[src/rtl/ddmtd_meas_ctrl.sv]
// -----------------------------------------------------------------------------
// ddmtd_meas_ctrl
//
// Sequences one DDMTD phase measurement run in the DDMTD sampling clock domain.
// A run:
//   1. holds both samplers in reset,
//   2. waits for them to settle,
//   3. measures 2^n_avg phase tags, one per A/B edge pair,
//   4. reports the summed tags and their average.
// A tag is the number of DDMTD cycles from a rising edge of the sampled
// reference clock (A) to the next rising edge of the sampled target clock (B).
//
// Ports
//   clk_ddmtd_i      DDMTD sampling clock (only clock of the block)
//   rst_ddmtdclk_i   synchronous, active-high reset
//   start_i          one-cycle run request, honoured only when idle
//   n_avg_i          log2 of tags per run, captured at start and clamped
//                    to MAX_AVG_LOG2
//   clk_a_sampled_i  sampled reference clock from sampler A
//   clk_b_sampled_i  sampled target clock from sampler B
//   sampler_rst_n_o  active-low reset to both samplers
//   busy_o           run in progress (from the cycle after start up to and
//                    including the done cycle)
//   done_o           one-cycle end-of-run pulse
//   err_o            run ended on a missing-edge timeout
//   phase_sum_o      accumulated tag sum (partial if err_o)
//   phase_avg_o      phase_sum_o >> captured n_avg, updated with done_o
// -----------------------------------------------------------------------------
module ddmtd_meas_ctrl #(
   parameter int TAG_W         = 16,
   parameter int MAX_AVG_LOG2  = 8,
   parameter int RST_CYCLES    = 4,
   parameter int SETTLE_CYCLES = 16
) (
   input  logic                          clk_ddmtd_i,
   input  logic                          rst_ddmtdclk_i,
   input  logic                          start_i,
   input  logic [3:0]                    n_avg_i,
   input  logic                          clk_a_sampled_i,
   input  logic                          clk_b_sampled_i,
   output logic                          sampler_rst_n_o,
   output logic                          busy_o,
   output logic                          done_o,
   output logic                          err_o,
   output logic [TAG_W+MAX_AVG_LOG2-1:0] phase_sum_o,
   output logic [TAG_W-1:0]              phase_avg_o
);

   localparam int SUM_W   = TAG_W + MAX_AVG_LOG2;
   localparam int CNT_W   = MAX_AVG_LOG2 + 1;
   localparam int SEQ_MAX = (RST_CYCLES > SETTLE_CYCLES) ? RST_CYCLES : SETTLE_CYCLES;
   localparam int SEQ_W   = $clog2(SEQ_MAX + 1);

   localparam logic [SEQ_W-1:0] RST_LAST    = SEQ_W'(RST_CYCLES - 1);
   localparam logic [SEQ_W-1:0] SETTLE_LAST = SEQ_W'(SETTLE_CYCLES - 1);
   localparam logic [3:0]       MAX_N       = 4'(MAX_AVG_LOG2);

   // The timeout fires in the cycle whose counter value is 2^TAG_W-2, i.e. as
   // the counter would reach 2^TAG_W-1. A B edge in that same cycle still
   // yields tag 2^TAG_W-1, so every tag fits in TAG_W bits.
   localparam logic [TAG_W-1:0] TMO_LAST = {{(TAG_W-1){1'b1}}, 1'b0};

   typedef enum logic [2:0] {
      S_IDLE,
      S_SRST,
      S_SETTLE,
      S_ARM_A,
      S_WAIT_B,
      S_NEXT,
      S_DONE
   } state_t;

   state_t             state_q,    state_d;
   logic [SEQ_W-1:0]   seq_cnt_q,  seq_cnt_d;   // SRST / SETTLE duration
   logic [TAG_W-1:0]   tag_cnt_q,  tag_cnt_d;   // tag and timeout counter
   logic [TAG_W-1:0]   tag_q,      tag_d;
   logic [CNT_W-1:0]   meas_cnt_q, meas_cnt_d;
   logic [3:0]         n_avg_q,    n_avg_d;
   logic [SUM_W-1:0]   sum_q,      sum_d;
   logic [TAG_W-1:0]   avg_q,      avg_d;
   logic               err_q,      err_d;
   logic               prev_a_q,   prev_a_d;
   logic               prev_b_q,   prev_b_d;
   logic               srst_n_q,   srst_n_d;

   logic edge_a;
   logic edge_b;

   assign edge_a = clk_a_sampled_i & ~prev_a_q;
   assign edge_b = clk_b_sampled_i & ~prev_b_q;

   // NOTE: every signal written here gets a default first, so no path through
   // the case statement can leave one unassigned and infer a latch.
   always_comb begin
      state_d    = state_q;
      seq_cnt_d  = seq_cnt_q;
      tag_cnt_d  = tag_cnt_q;
      tag_d      = tag_q;
      meas_cnt_d = meas_cnt_q;
      n_avg_d    = n_avg_q;
      sum_d      = sum_q;
      avg_d      = avg_q;
      err_d      = err_q;
      prev_a_d   = clk_a_sampled_i;
      prev_b_d   = clk_b_sampled_i;

      case (state_q)
         S_IDLE: begin
            if (start_i) begin
               state_d    = S_SRST;
               seq_cnt_d  = '0;
               meas_cnt_d = '0;
               sum_d      = '0;
               avg_d      = '0;
               err_d      = 1'b0;
               n_avg_d    = (n_avg_i > MAX_N) ? MAX_N : n_avg_i;
            end
         end

         S_SRST: begin
            // Holding prev high hides the edge a sampler produces when its
            // output comes out of reset.
            prev_a_d = 1'b1;
            prev_b_d = 1'b1;
            if (seq_cnt_q == RST_LAST) begin
               state_d   = S_SETTLE;
               seq_cnt_d = '0;
            end else begin
               seq_cnt_d = seq_cnt_q + 1'b1;
            end
         end

         S_SETTLE: begin
            prev_a_d = 1'b1;
            prev_b_d = 1'b1;
            if (seq_cnt_q == SETTLE_LAST) begin
               state_d   = S_ARM_A;
               tag_cnt_d = '0;
            end else begin
               seq_cnt_d = seq_cnt_q + 1'b1;
            end
         end

         S_ARM_A: begin
            if (edge_a && edge_b) begin
               // Coincident edges: zero phase, no need to wait for B.
               tag_d   = '0;
               state_d = S_NEXT;
            end else if (edge_a) begin
               tag_cnt_d = '0;
               state_d   = S_WAIT_B;
            end else if (tag_cnt_q == TMO_LAST) begin
               err_d   = 1'b1;
               state_d = S_DONE;
            end else begin
               tag_cnt_d = tag_cnt_q + 1'b1;
            end
         end

         S_WAIT_B: begin
            if (edge_b) begin
               // Counter is 0 in the first cycle after the A edge, so +1
               // gives the A-to-B distance in cycles.
               tag_d   = tag_cnt_q + 1'b1;
               state_d = S_NEXT;
            end else if (tag_cnt_q == TMO_LAST) begin
               err_d   = 1'b1;
               state_d = S_DONE;
            end else begin
               tag_cnt_d = tag_cnt_q + 1'b1;
            end
         end

         S_NEXT: begin
            sum_d      = sum_q + SUM_W'(tag_q);
            meas_cnt_d = meas_cnt_q + 1'b1;
            if (meas_cnt_d == (CNT_W'(1) << n_avg_q)) begin
               state_d = S_DONE;
            end else begin
               tag_cnt_d = '0;
               state_d   = S_ARM_A;
            end
         end

         S_DONE: begin
            state_d = S_IDLE;
         end

         default: begin
            state_d = S_IDLE;
         end
      endcase

      // The average is loaded on the transition into DONE (normal end or
      // timeout), so it is valid in the same cycle as done_o.
      if (state_d == S_DONE && state_q != S_DONE) begin
         avg_d = TAG_W'(sum_d >> n_avg_q);
      end

      // Registered from the next state: low exactly while state_q is SRST.
      srst_n_d = (state_d != S_SRST);
   end

   // NOTE: sequential state uses non-blocking assignments only, so every
   // register samples the pre-edge values computed above.
   always_ff @(posedge clk_ddmtd_i) begin
      if (rst_ddmtdclk_i) begin
         state_q    <= S_IDLE;
         seq_cnt_q  <= '0;
         tag_cnt_q  <= '0;
         tag_q      <= '0;
         meas_cnt_q <= '0;
         n_avg_q    <= '0;
         sum_q      <= '0;
         avg_q      <= '0;
         err_q      <= 1'b0;
         prev_a_q   <= 1'b1;
         prev_b_q   <= 1'b1;
         srst_n_q   <= 1'b0;
      end else begin
         state_q    <= state_d;
         seq_cnt_q  <= seq_cnt_d;
         tag_cnt_q  <= tag_cnt_d;
         tag_q      <= tag_d;
         meas_cnt_q <= meas_cnt_d;
         n_avg_q    <= n_avg_d;
         sum_q      <= sum_d;
         avg_q      <= avg_d;
         err_q      <= err_d;
         prev_a_q   <= prev_a_d;
         prev_b_q   <= prev_b_d;
         srst_n_q   <= srst_n_d;
      end
   end

   assign sampler_rst_n_o = srst_n_q;
   assign busy_o          = (state_q != S_IDLE);
   assign done_o          = (state_q == S_DONE);
   assign err_o           = err_q;
   assign phase_sum_o     = sum_q;
   assign phase_avg_o     = avg_q;

endmodule

[config.mk]
export PLATFORM = asap7
export DESIGN_NAME = ddmtd_meas_ctrl
export DESIGN_NICKNAME = d
export VERILOG_FILES = /design/src/rtl/ddmtd_meas_ctrl.sv
export SDC_FILE = /design/constraint.sdc
export NUM_CORES = 1
export LEC_CHECK = 0
export BUFFER_PORTS_ARGS = -buffer_cell BUFx2_ASAP7_75t_R
export CAP_MARGIN = 20
export CORE_MARGIN = 2
export CORE_UTILIZATION = 41
export CORNER = BC
export CTS_BUF_LIST = BUFx2_ASAP7_75t_R
export CTS_CLUSTER_DIAMETER = 30
export DETAILED_ROUTE_END_ITERATION = 8
export PLACE_DENSITY_LB_ADDON = 0.15
export SLEW_MARGIN = 40
export SYNTH_ARGS = -nofsm -noshare
export SYNTH_HDL_FRONTEND = slang
export SYNTH_SLANG_ARGS = --single-unit
[constraint.sdc]
# times in ps, capacitances in fF
create_clock -name clk_ddmtd_i -period 430 [get_ports clk_ddmtd_i]
set_input_delay 129 -clock clk_ddmtd_i [delete_from_list [all_inputs] [get_ports clk_ddmtd_i]]
set_output_delay 129 -clock clk_ddmtd_i [all_outputs]
set_load 0.5 [all_outputs]
==> results of run 1 <==
cell families (layout without fill, tap and decap cells):
family,count (synthesis),count (layout),share of synthesized area (%)
simple gates,424,424,30.1
compound gates,332,332,32.7
buf+inv,182,190,8.56
flops,97,97,22.0
xor+xnor,47,47,5.87
fa+ha+maj,7,7,0.770
worst min-delay path by stage:
stage	from	end	slack [ps]	cells past startpoint
floorplan	err_o	err_o	39	1
global placement	err_o	err_o	41	1
detailed placement	err_o	err_o	41	1
CTS	err_o	err_o	44	1
global route	err_o	err_o	47	1
finish	err_o	err_o	44	1
cell usage after synthesis (5+ instances only):
cell	n	area share (%)
AND2x2	95	6.5
AND3x1	52	3.5
AND4x1	13	1.0
AO211x2	12	2.2
AO21x1	61	4.1
AO221x1	17	1.9
AO22x1	13	1.3
AO32x1	12	1.1
AOI211x1	11	1.5
AOI21x1	19	1.7
AOI221x1	10	1.6
AOI22x1	7	0.79
BUFx2	70	4.0
BUFx3	9	0.61
DFFHQNx1	97	22
INVx1	98	3.3
MAJx2	6	0.61
NAND2x1	52	3.5
NAND3x1	5	0.62
NOR2x1	71	4.8
OA211x2	48	4.3
OA21x2	48	3.8
OA22x2	11	1.2
OAI21x1	25	2.3
OAI22x1	25	2.8
OR2x2	30	2.0
OR3x1	62	4.2
OR4x1	24	1.9
OR5x1	8	0.72
XNOR2x2	33	4.1
XOR2x2	12	1.5
registers in the layout (all words and copies together) (netlist names):
register and flops:
phase_sum_o 24, phase_avg_o 16, tag_cnt_q 16, tag_q 16, meas_cnt_q 9, seq_cnt_q 5, n_avg_q 4, state_q 3
err_o 1, prev_a_q 1, prev_b_q 1, sampler_rst_n_o 1
layout by cell type (no fill, tap or decap), drive strengths merged, types with 7 or more instances in the layout:
cell type	Yosys	layout
XOR2	12	12
AO21	61	61
AO22	13	13
AND3	52	52
AO221	17	17
AND2	95	95
AOI21	19	19
NOR2	72	72
AO211	12	12
INV	98	105
NAND2	52	52
OAI21	25	25
DFFHQN	97	97
AOI221	10	10
OAI22	25	25
AOI22	7	7
OA211	48	48
BUF	84	85
XNOR2	35	35
OR2	32	32
OR5	8	8
OR3	65	65
AO32	12	12
OR4	25	25
OA21	48	48
AND4	13	13
OA22	11	11
AOI211	11	11
metrics by stage:
stage                     hold slack [ps]  utilization [%]  area [µm²]
after floorplan                      39.3                -         129
after CTS                            43.7             42.9         133
after detailed placement             41.4             42.5         132
after global placement               41.3             42.5         132
final                                43.5             42.9         133
after global routing                 46.6             42.9         133
per-layer routing:
layer / GRT usage, % / vias up / part of all wire (%)
M1: - / 3887 / -
M3: 16.6 / 475 / 50
M2: 19.1 / 5624 / 42
M5: 1.40 / 0 / 1.7
M6: 0 / 0 / 0
M4: 1.57 / 52 / 6.3
M7: 0 / - / 0
cell type report:
type | instances | area, µm² | share of cell area, %
well taps | 130 | 3.79 | 2.85
clock buffers | 9 | 0.656 | 0.493
flip-flops and latches | 97 | 28.3 | 21.3
clock inverters | 7 | 0.569 | 0.428
multi-input cells | 810 | 89.5 | 67.3
repair buffers | 76 | 5.89 | 4.43
inverters | 98 | 4.29 | 3.22
power breakdown:
group | total (mW) | switching [mW] | internal, mW
clock | 0.173 | 0.133 | 0.0396
combinational | 0.0971 | 0.0582 | 0.0389
sequential | 0.345 | 0.00326 | 0.342
==> results.txt, run 1 <==
----------------------------------------------------
[Clock tree]
  Clock-pin slew on the worst setup and hold paths ... 39 ps
  Post-CTS setup buffer count ... 0
  Worst-case clock buffer depth ... 2
  Number of buffers added to fix hold violations after cts ... 0
  Insertion delay of the later-clocked pin in the worst-skew pair ... 58 ps
  CTS root buffer ... BUFx2
  Number of levels in the clock H-tree ... 3
  Clock sink total ... 97
  Count of cells resized by post-cts repair ... 0
  TritonCTS clock tree ... built
  Number of buffers created by CTS ... 9

[Floorplanning]
  Width of the chip ... ~22 µm
  Initial standard-cell utilization of the core ... 41.6%
  Row Count ... 65
  Top-level port count ... 53
  Chip height ... 21.7 µm
  Area of the die ... roughly 470 µm²
  Core area ... 310 µm²

[Setup path]
  Cell depth of the worst setup path ... 12
  Buf+Inv Stages, Crit Path ... 1
  End of the worst register-to-register path ... phase_avg_o[4]
  Worst R2R Setup Slack ... 55 ps
  Critical path's most frequent cell ... AO221x1
  Startpoint Class ... flip-flop
  Source of the critical timing path ... phase_sum_o[0]
  Highest-delay cell along the critical path ... DFFHQNx1
  Category of cells accounting for the largest share of critical-path delay ... compound AO/OA/AOI/OAI gates
  Critical Path, Cell by Cell ... NOR2x1 -> FAx1 -> MAJx2 -> OA211x2 -> OR3x1 -> AO21x1 -> AO221x1 -> AO22x1 -> AO221x1 -> INVx1 -> AO222x2 -> OA31x2
  Crit-path max FO ... 7
  Worst setup path category ... flip-flop to flip-flop
  WP data arrival ... ~420 ps
  Worst reg2reg path depth ... 12
  Delay of the slowest cell on the worst path ... 59 ps
  Critical Path Sink Type ... flip-flop
  Endpoint required time on the critical path ... 476 ps
  Worst Setup EP ... phase_avg_o[4]
  Worst R2R Start ... phase_sum_o[0]

[Placed design]
  Last weighted congestion value of the routability-driven placer ... 0.585
  DPL Wire Length ... 2.45 mm
  Number of port buffers ... 52
  Placed instance count ... 1211
  Worst setup slack before clock tree synthesis ... 53.0 ps

[Timing]
  Setup clock skew after layout ... 7.75 ps
  Number of endpoints with negative hold slack in the final report ... 0
  Post-route worst setup slack ... 54.8 ps
  Relative slew margins ... 57.0%
  Setup total negative slack ... 0 ps
  Unrepaired setup endpoints after global routing ... no
  Least-Margin Pin Slew ... 138 ps
  Final period utilization ... 87.2%
  Fin crit period ... 375 ps
  Setup-failing EPs final ... 0
  Slew Viols, Final ... 0
  Maximum clock frequency ... 2670 MHz

[Logic synthesis]
  Post-synth net total ... 1099
  Number of storage elements in the synthesis netlist ... 97
  Unique cell type count in the Yosys netlist ... 48
  Cell count after synthesis ... around 1100
  Synthesized area per cell ... 0.118 µm²
  Synth warnings ... 1
  Synth async-reset ratio ... 0%
  Commonest register cell after synthesis ... DFFHQNx1
  Syn Std Cell Area ... 129 µm²
  Portion of the post-synthesis area used by sequential elements ... 22.0%

[Drt]
  Vias ... 10000
  Remaining number of nets flagged by the antenna check after routing ... 0
  Post-detailed-routing wire length ... 3.20 mm
  WL per Instance ... between 2 and 3 µm
  Detail Route M3 WL ... 1.60 mm
  Via/cell ratio ... 8.18
  Number of violations reported at the end of detailed-routing iteration 0 ... 277
  DRC violation count after routing ... 0
  M4 Routed Length ... 203 µm
  Routed length on M2 ... ~1.3 mm
  1st-pass router iterations ... 4

[GRT]
  GRT Util Overall ... 8.04%
  Number of global-route vias before repair ... 8721
  Gr ovfl total ... 0
  Global-route wire length before repair ... between 4 and 5 mm
  Largest net degree at the start of global routing ... 54

[Outcome]
  Status ... complete, no violations

[Pwr]
  Reported leakage power ... slightly above 90 nW
  Pwr per Cell Area ... 4620 nW/µm²
  IR Drop Worst-Case VDD ... roughly 0.0015 V
  Pwr Total ... 0.615 mW

[Finish]
  Net count of the finished layout ... 1102
  Diode count ... 0
  Final standard cell count with taps included and fillers excluded ... ~1200
  Filler Cell Count ... approximately 1600
  Share of layout cells above drive strength 1 ... around 37%
  Layout Area Growth over Synthesis ... 3.24%

[Worst hold path]
  Classification of the worst-slack hold path ... flip-flop to flip-flop

[Job]
  Maxcap violations ... 0

----------------------------------------------------
No activity file was read; power rests on OpenSTA's default activity.
==> inputs of run 2 (changes only) <==
- ABC_AREA: not set -> 1
==> results.txt, run 2 <==
----------------------------------------------------
[Outcome]
  Status ... complete, no violations

[Finish]
  Diode count ... 0 (unchanged)
  Reg area ... 28.3 µm² (unchanged)
  Flip-flop count of the largest register, all copies and words added ... 24 (unchanged)
  Filler Cell Count ... 1576 (-3.7%)
  Multi-input gate area ... 82.9 µm² (-7.3%)
  Net count of the finished layout ... 1107 (+0.45%)
  Final core utilization ... 44.0% (+1.1 points)
  Leading cell type in the layout, fill and taps excluded ... INVx1
  Share of layout cells above drive strength 1 ... 26.9% (-10 points)
  Layout Area Growth over Synthesis ... 5.40%
  Most frequent cells in the layout ... INVx1, OAI21x1, AOI21x1

[Drt]
  WL per Instance ... 2.18 µm (-16%)
  Remaining number of nets flagged by the antenna check after routing ... 0 (unchanged)
  M4 Routed Length ... 126 µm (-38%)
  Routed length on M2 ... 1.16 mm (-14%)
  Vias ... 8569 (-15%)
  Number of violations reported at the end of detailed-routing iteration 0 ... 143 (-48%)
  Detail Route M3 WL ... 1.34 mm (-16%)
  DRC violation count after routing ... 0 (unchanged)
  1st-pass router iterations ... 4 (unchanged)
  Via/cell ratio ... 6.98 (-15%)
  Post-detailed-routing wire length ... 2.68 mm (-16%)

[Timing]
  Final period utilization ... 79.7% (-7.6 points)
  Unrepaired setup endpoints after global routing ... no
  Fin crit period ... 343 ps (-32.5 ps)
  Least-Margin Pin Slew ... 121 ps (-17.0 ps)
  Number of endpoints with negative hold slack in the final report ... 0 (unchanged)
  Setup-failing EPs final ... 0 (unchanged)
  Setup total negative slack ... 0 ps (unchanged)
  Setup clock skew after layout ... 6.57 ps (-1.18 ps)
  Relative slew margins ... 62.3% (+5.3 points)
  Slew Viols, Final ... 0 (unchanged)
  Maximum clock frequency ... 2920 MHz (+9.5%)

[Pwr]
  Reported leakage power ... 84.5 nW (-6.7%)
  Pwr per Cell Area ... 4760 nW/µm² (+3.1%)
  Flop pwr share ... 56.4% (+0.3 points)
  Sw Share ... 32.5% (+0.88 points)
  Combinational group share of total power ... 15.4% (-0.4 points)
  Switching power summed over all nets ... 0.199 mW (+2.5%)
  IR Drop Worst-Case VDD ... 0.00142 V (-6.2%)
  Relative contribution of the clock network to total power ... 28.2% (about the same)
  Int Power ... 0.414 mW (-1.6%)

[GRT]
  Global-route M2 utilization ... 17.1% (-1.9 points)
  Number of global-route vias before repair ... 7774 (-11%)
  M4 usage in global routing ... 1.12% (-0.46 points)
  Gr ovfl total ... 0 (unchanged)
  Global route hottest layer ... M2
  Largest net degree at the start of global routing ... 69 (+28%)
  GRT Util Overall ... 7.13% (-0.90 points)
  M3 Resource Use GR ... 14.7% (-1.9 points)
  Global-route wire length before repair ... 4.16 mm (-15%)

[Worst hold path]
  Sink of the worst hold path ... seq_cnt_q[1]
  Classification of the worst-slack hold path ... flip-flop to flip-flop
  Cell depth of the worst min-delay path ... 2 (+1)
  Hold path startpoint ... seq_cnt_q[1]

[Clock tree]
  Count of cells resized by post-cts repair ... 0 (unchanged)
  Worst-case clock buffer depth ... 2 (unchanged)
  Insertion delay of the later-clocked pin in the worst-skew pair ... 55 ps (-4 ps)
  Number of buffers added to fix hold violations after cts ... 0 (unchanged)
  CTS root buffer ... BUFx2
  Clock-pin slew on the worst setup and hold paths ... 42 ps (+3 ps)
  TritonCTS clock tree ... built
  Clock sink total ... 97 (unchanged)
  Number of levels in the clock H-tree ... 3 (unchanged)
  Number of buffers created by CTS ... 9 (unchanged)
  Post-CTS setup buffer count ... 0 (unchanged)

[Setup path]
  Worst R2R Setup Slack ... 87 ps (+32 ps)
  Endpoint required time on the critical path ... 479 ps (+3 ps)
  Worst setup path category ... flip-flop to flip-flop
  End of the worst register-to-register path ... phase_avg_o[3]
  Startpoint Class ... flip-flop
  Worst reg2reg path depth ... 13 (+1)
  Worst R2R Start ... n_avg_q[1]
  WP data arrival ... 392 ps (-30 ps)
  Crit-path max FO ... 11 (+4)
  Critical Path Sink Type ... flip-flop

[Logic synthesis]
  Portion of the post-synthesis area used by sequential elements ... 23.2% (+1.2 points)
  Synth area leaders ... DFFHQNx1, OAI21x1, AOI21x1, NOR2x1, NAND2x1
  Synth warnings ... 1 (unchanged)
  Cell type contributing the most total cell area after synthesis ... DFFHQNx1
  Unique cell type count in the Yosys netlist ... 46 (-4.2%)
  Commonest register cell after synthesis ... DFFHQNx1
  Post-synth top area share ... 23.2% (+1.2 points)
  Syn Std Cell Area ... 122 µm² (-5.3%)
  Number of storage elements in the synthesis netlist ... 97 (unchanged)
  Synthesized area per cell ... 0.116 µm² (-2.2%)
  Post-synth net total ... 1065 (-3.1%)
  Synth async-reset ratio ... 0% (unchanged)
  Synth top cells by count ... INVx1, OAI21x1, AOI21x1
  Cell with the most instances after synthesis ... INVx1
  Cell count after synthesis ... 1055 (-3.1%)

[Floorplanning]
  Chip height ... 21.3 µm (-2.2%)
  Width of the chip ... 21.3 µm (-2.2%)
  Row Count ... 63 (-3.1%)
  Top-level port count ... 53 (unchanged)
  Area of the die ... 452 µm² (-4.3%)
  Core area ... 292 µm² (-5.7%)
  Initial standard-cell utilization of the core ... 41.8% (+0.22 points)

[Placed design]
  Number of port buffers ... 52 (unchanged)
  Last weighted congestion value of the routability-driven placer ... 0.556 (-4.9%)
  DPL Wire Length ... 2.23 mm (-8.9%)

[Job]
  Maxcap violations ... 0 (unchanged)

----------------------------------------------------
==> run 2: cells by family (layout without fill, tap and decap cells) <==
kind of cell | count (synthesis) | after routing | share of synthesized area, %
simple gates | 376 | 376 | 29.5
xor+xnor | 57 | 57 | 7.53
fa+ha+maj | 1 | 1 | 0.167
flops | 97 | 97 | 23.2
buf+inv | 194 | 241 | 8.86
compound gates | 330 | 330 | 30.7
==> run 2: per-layer routing <==
| metal | up-vias | share of wire, % |
|---|---|---|
| M2 | 4731 | 43 |
| M4 | 45 | 4.7 |
| M3 | 270 | 50 |
| M1 | 3523 | - |
| M5 | 0 | 1.7 |
| M6 | 0 | 0 |
| M7 | - | 0 |
==> run 2: cell type report <==
class / instances / area share [%]
multi-input combinational: 764 / 64.5
sequential: 97 / 22.0
inverter: 153 / 5.25
timing repair buffer: 72 / 4.44
tap: 126 / 2.86
clock buffer: 10 / 0.567
clock inverter: 6 / 0.419
==> run 2: worst max path at each step <==
stage	start	endpoint	slack [ps]	depth (start not counted)
after floorplan	start_i	phase_avg_o[1]	117	12
after global placement	start_i	phase_avg_o[0]	69	12
after detailed placement	start_i	phase_avg_o[0]	67	12
after CTS	n_avg_q[1]	phase_avg_o[3]	87	13
after global routing	n_avg_q[1]	phase_avg_o[3]	75	13
final	n_avg_q[1]	phase_avg_o[3]	87	13
==> run 2: power by group through the flow <==
stage | clock (mW) | sequential, mW | combinational, mW
finish | 0.173 | 0.346 | 0.0943
global route | 0.186 | 0.346 | 0.0987
CTS | 0.177 | 0.346 | 0.0950
detailed placement | 0 | 0.359 | 0.0949
global placement | 0 | 0.359 | 0.0949
floorplan | 0 | 0.357 | 0.0881
==> run 2: per-stage QoR <==
stage	area (µm²)	worst slack (ps)	cells	total power [mW]	hold slack, ps
2_1_floorplan	122	117	1055	0.445	43.3
3_3_place_gp	127	69.1	1212	0.454	44.2
3_5_place_dp	127	67.0	1212	0.454	44.2
4_1_cts	129	87.5	1228	0.618	46.6
5_1_grt	129	75.3	1228	0.631	49.0
6_report	129	87.3	1228	0.613	46.7
==> run 2: critical path, cell delays in order, from the launching register on <==
cell	delay, ps
DFFHQNx1	67
AND2x2	33
AND2x2	22
XOR2x2	24
AND3x1	20
NAND3x1	11
NOR2x2	8
AND3x2	26
NAND2x2	9
OAI21x1	12
AOI21x1	32
BUFx6f	34
NAND2x1	14
AOI21x1	9
==> inputs of run 3 (changes only) <==
- ABC_AREA: 1 -> 0
- clock period: 430 -> 360 ps (I/O delays scaled with it)
==> results.txt, run 3 (synthesis gave the netlist of run 1 again) <==
----------------------------------------------------
[Setup path]
  Worst setup path category ... flip-flop to flip-flop
  WP data arrival ... 391 ps (about the same)
  Highest-delay cell along the critical path ... DFFHQNx1
  Worst R2R Start ... tag_q[5]
  Worst R2R Setup Slack ... 15 ps (-73 ps)
  Critical Path Sink Type ... flip-flop
  Crit-path max FO ... 7 (-4)
  Startpoint Class ... flip-flop
  Critical path's most frequent cell ... AO221x1
  Delay of the slowest cell on the worst path ... 64 ps (-3 ps)
  Endpoint required time on the critical path ... 406 ps (-74 ps)
  Worst Setup EP ... phase_avg_o[9]
  Critical Path, Cell by Cell ... XNOR2x2 -> OR3x1 -> AOI21x1 -> AND4x1 -> OA211x2 -> AO21x1 -> AO221x1 -> OA222x2 -> AO221x1 -> AO22x1
  End of the worst register-to-register path ... phase_avg_o[9]
  Source of the critical timing path ... tag_q[5]
  Worst reg2reg path depth ... 10 (-3)

[Drt]
  Vias ... 10200 (+18%)
  1st-pass router iterations ... 4 (unchanged)
  WL per Instance ... 2.55 µm (+17%)
  Remaining number of nets flagged by the antenna check after routing ... 0 (unchanged)
  Number of violations reported at the end of detailed-routing iteration 0 ... 232 (+62%)
  Post-detailed-routing wire length ... 3.24 mm (+21%)
  DRC violation count after routing ... 0 (unchanged)
  Via/cell ratio ... 7.99 (+15%)

[Outcome]
  Status ... complete, no violations

[Floorplanning]
  Width of the chip ... 21.7 µm (+2.2%)
  Chip height ... 21.7 µm (+2.2%)
  Row Count ... 65 (+3.2%)
  Top-level port count ... 53 (unchanged)
  Area of the die ... 472 µm² (+4.5%)
  Core area ... 310 µm² (+6.1%)
  Initial standard-cell utilization of the core ... 41.6% (-0.22 points)

[Finish]
  Filler Cell Count ... 1689 (+7.2%)
  Diode count ... 0 (unchanged)
  Layout Area Growth over Synthesis ... 6.37%
  Multi-input gate area ... 89.5 µm² (+7.9%)
  Flip-flop count of the largest register, all copies and words added ... 24 (unchanged)
  Net count of the finished layout ... 1145 (+3.4%)
  Leading cell type in the layout, fill and taps excluded ... INVx1
  Reg area ... 28.3 µm² (unchanged)
  Most frequent cells in the layout ... INVx1, DFFHQNx1, AND2x2
  Final standard cell count with taps included and fillers excluded ... 1270 (+3.4%)
  Share of layout cells above drive strength 1 ... 39.5% (+13 points)

[Placed design]
  Number of port buffers ... 52 (unchanged)
  DPL Wire Length ... 2.54 mm (+14%)
  Last weighted congestion value of the routability-driven placer ... 0.571 (+2.7%)
  Placed instance count ... 1254 (+3.5%)
  Worst setup slack before clock tree synthesis ... 6.36 ps (-60.7 ps)

[Clock tree]
  Worst-case clock buffer depth ... 2 (unchanged)
  Insertion delay of the later-clocked pin in the worst-skew pair ... 55 ps (about the same)
  Number of buffers added to fix hold violations after cts ... 0 (unchanged)
  Post-CTS setup buffer count ... 0 (unchanged)
  Number of levels in the clock H-tree ... 3 (unchanged)
  Count of cells resized by post-cts repair ... 0 (unchanged)
  Clock sink total ... 97 (unchanged)
  Clock-pin slew on the worst setup and hold paths ... 38 ps (-4 ps)
  Number of buffers created by CTS ... 9 (unchanged)
  CTS root buffer ... BUFx2
  TritonCTS clock tree ... built

[Timing]
  Least-Margin Pin Slew ... 141 ps (+20.1 ps)
  Unrepaired setup endpoints after global routing ... no
  Setup-failing EPs final ... 0 (unchanged)
  Setup clock skew after layout ... 5.64 ps (-0.929 ps)
  Post-route worst setup slack ... 14.8 ps (-72.5 ps)
  Final period utilization ... 95.9% (+16 points)
  Slew Viols, Final ... 0 (unchanged)
  Maximum clock frequency ... 2900 MHz (-0.73%)
  Number of endpoints with negative hold slack in the final report ... 0 (unchanged)
  Setup total negative slack ... 0 ps (unchanged)
  Fin crit period ... 345 ps (+2.51 ps)
  Relative slew margins ... 56.0% (-6.3 points)
  Post-route worst hold slack ... 43.4 ps (-3.31 ps)

[Pwr]
  Reported leakage power ... 97.2 nW (+15%)
  IR Drop Worst-Case VDD ... 0.00244 V (+72%)
  Pwr per Cell Area ... 5340 nW/µm² (+12%)
  Pwr Total ... 0.732 mW (+19%)

[GRT]
  Gr ovfl total ... 0 (unchanged)
  GRT Util Overall ... 8.07% (+0.94 points)
  Largest net degree at the start of global routing ... 54 (-22%)
  Global-route wire length before repair ... 4.94 mm (+19%)
  Number of global-route vias before repair ... 8975 (+15%)

[Job]
  Maxcap violations ... 0 (unchanged)

[Worst hold path]
  Classification of the worst-slack hold path ... flip-flop to flip-flop

----------------------------------------------------
## run 3: cell types whose count changed in the layout (fill, tap and decap cells not counted), sizes merged, moves of 42 or more
| cell | previous run | this run |
|---|---|---|
| OAI21 | 114 | 25 |
| AOI21 | 107 | 19 |
| OR3 | 2 | 65 |
| INV | 159 | 103 |
| NAND2 | 105 | 52 |
| BUF | 82 | 130 |
| OA211 | 6 | 48 |
## run 3: where the power goes
part | total, mW | switching, mW | internal (mW)
registers | 0.412 | 0.00416 | 0.408
logic | 0.119 | 0.0697 | 0.0492
clock network | 0.201 | 0.151 | 0.0499
## run 3: how the worst min path moves through the flow
stage	start	to	cells past startpoint
after floorplan	err_o	err_o	1
after global placement	err_o	err_o	1
after detailed placement	err_o	err_o	1
after CTS	err_o	err_o	1
after global routing	err_o	err_o	1
final	err_o	err_o	1
## run 3: layout make-up
type	instances	area share (%)
tap	130	2.77
clock inverter	5	0.298
multi-input combinational	810	65.3
sequential	97	20.6
clock buffer	11	0.585
inverter	98	3.13
timing repair buffer	119	7.26
## run 3: per-stage QoR
| stage | instance area (µm²) | util [%] |
|---|---|---|
| 3_3_place_gp | 136 | 43.8 |
| 5_1_grt | 137 | 44.2 |
| 4_1_cts | 137 | 44.2 |
| 2_1_floorplan | 129 | - |
| 6_report | 137 | 44.2 |
| 3_5_place_dp | 136 | 43.8 |
## run 3: worst max-delay path: cells and delay by family, from the launching register on
family / cells / cell delay, ps
and+or+nand+nor: 2 / 70
AOI/OAI and AO/OA: 7 / 163
xor gates and xnor gates: 1 / 36
DFF: 1 / 64
## run 3: per-layer routing
metal  global-route usage [%]  wire [µm]  vias up
M7                          0          0        -
M6                          0          0        0
M5                       1.21         43        0
M4                       1.61        203       41
M3                       16.9       1630      438
M2                       19.0       1370     5699
M1                          -          -     3975
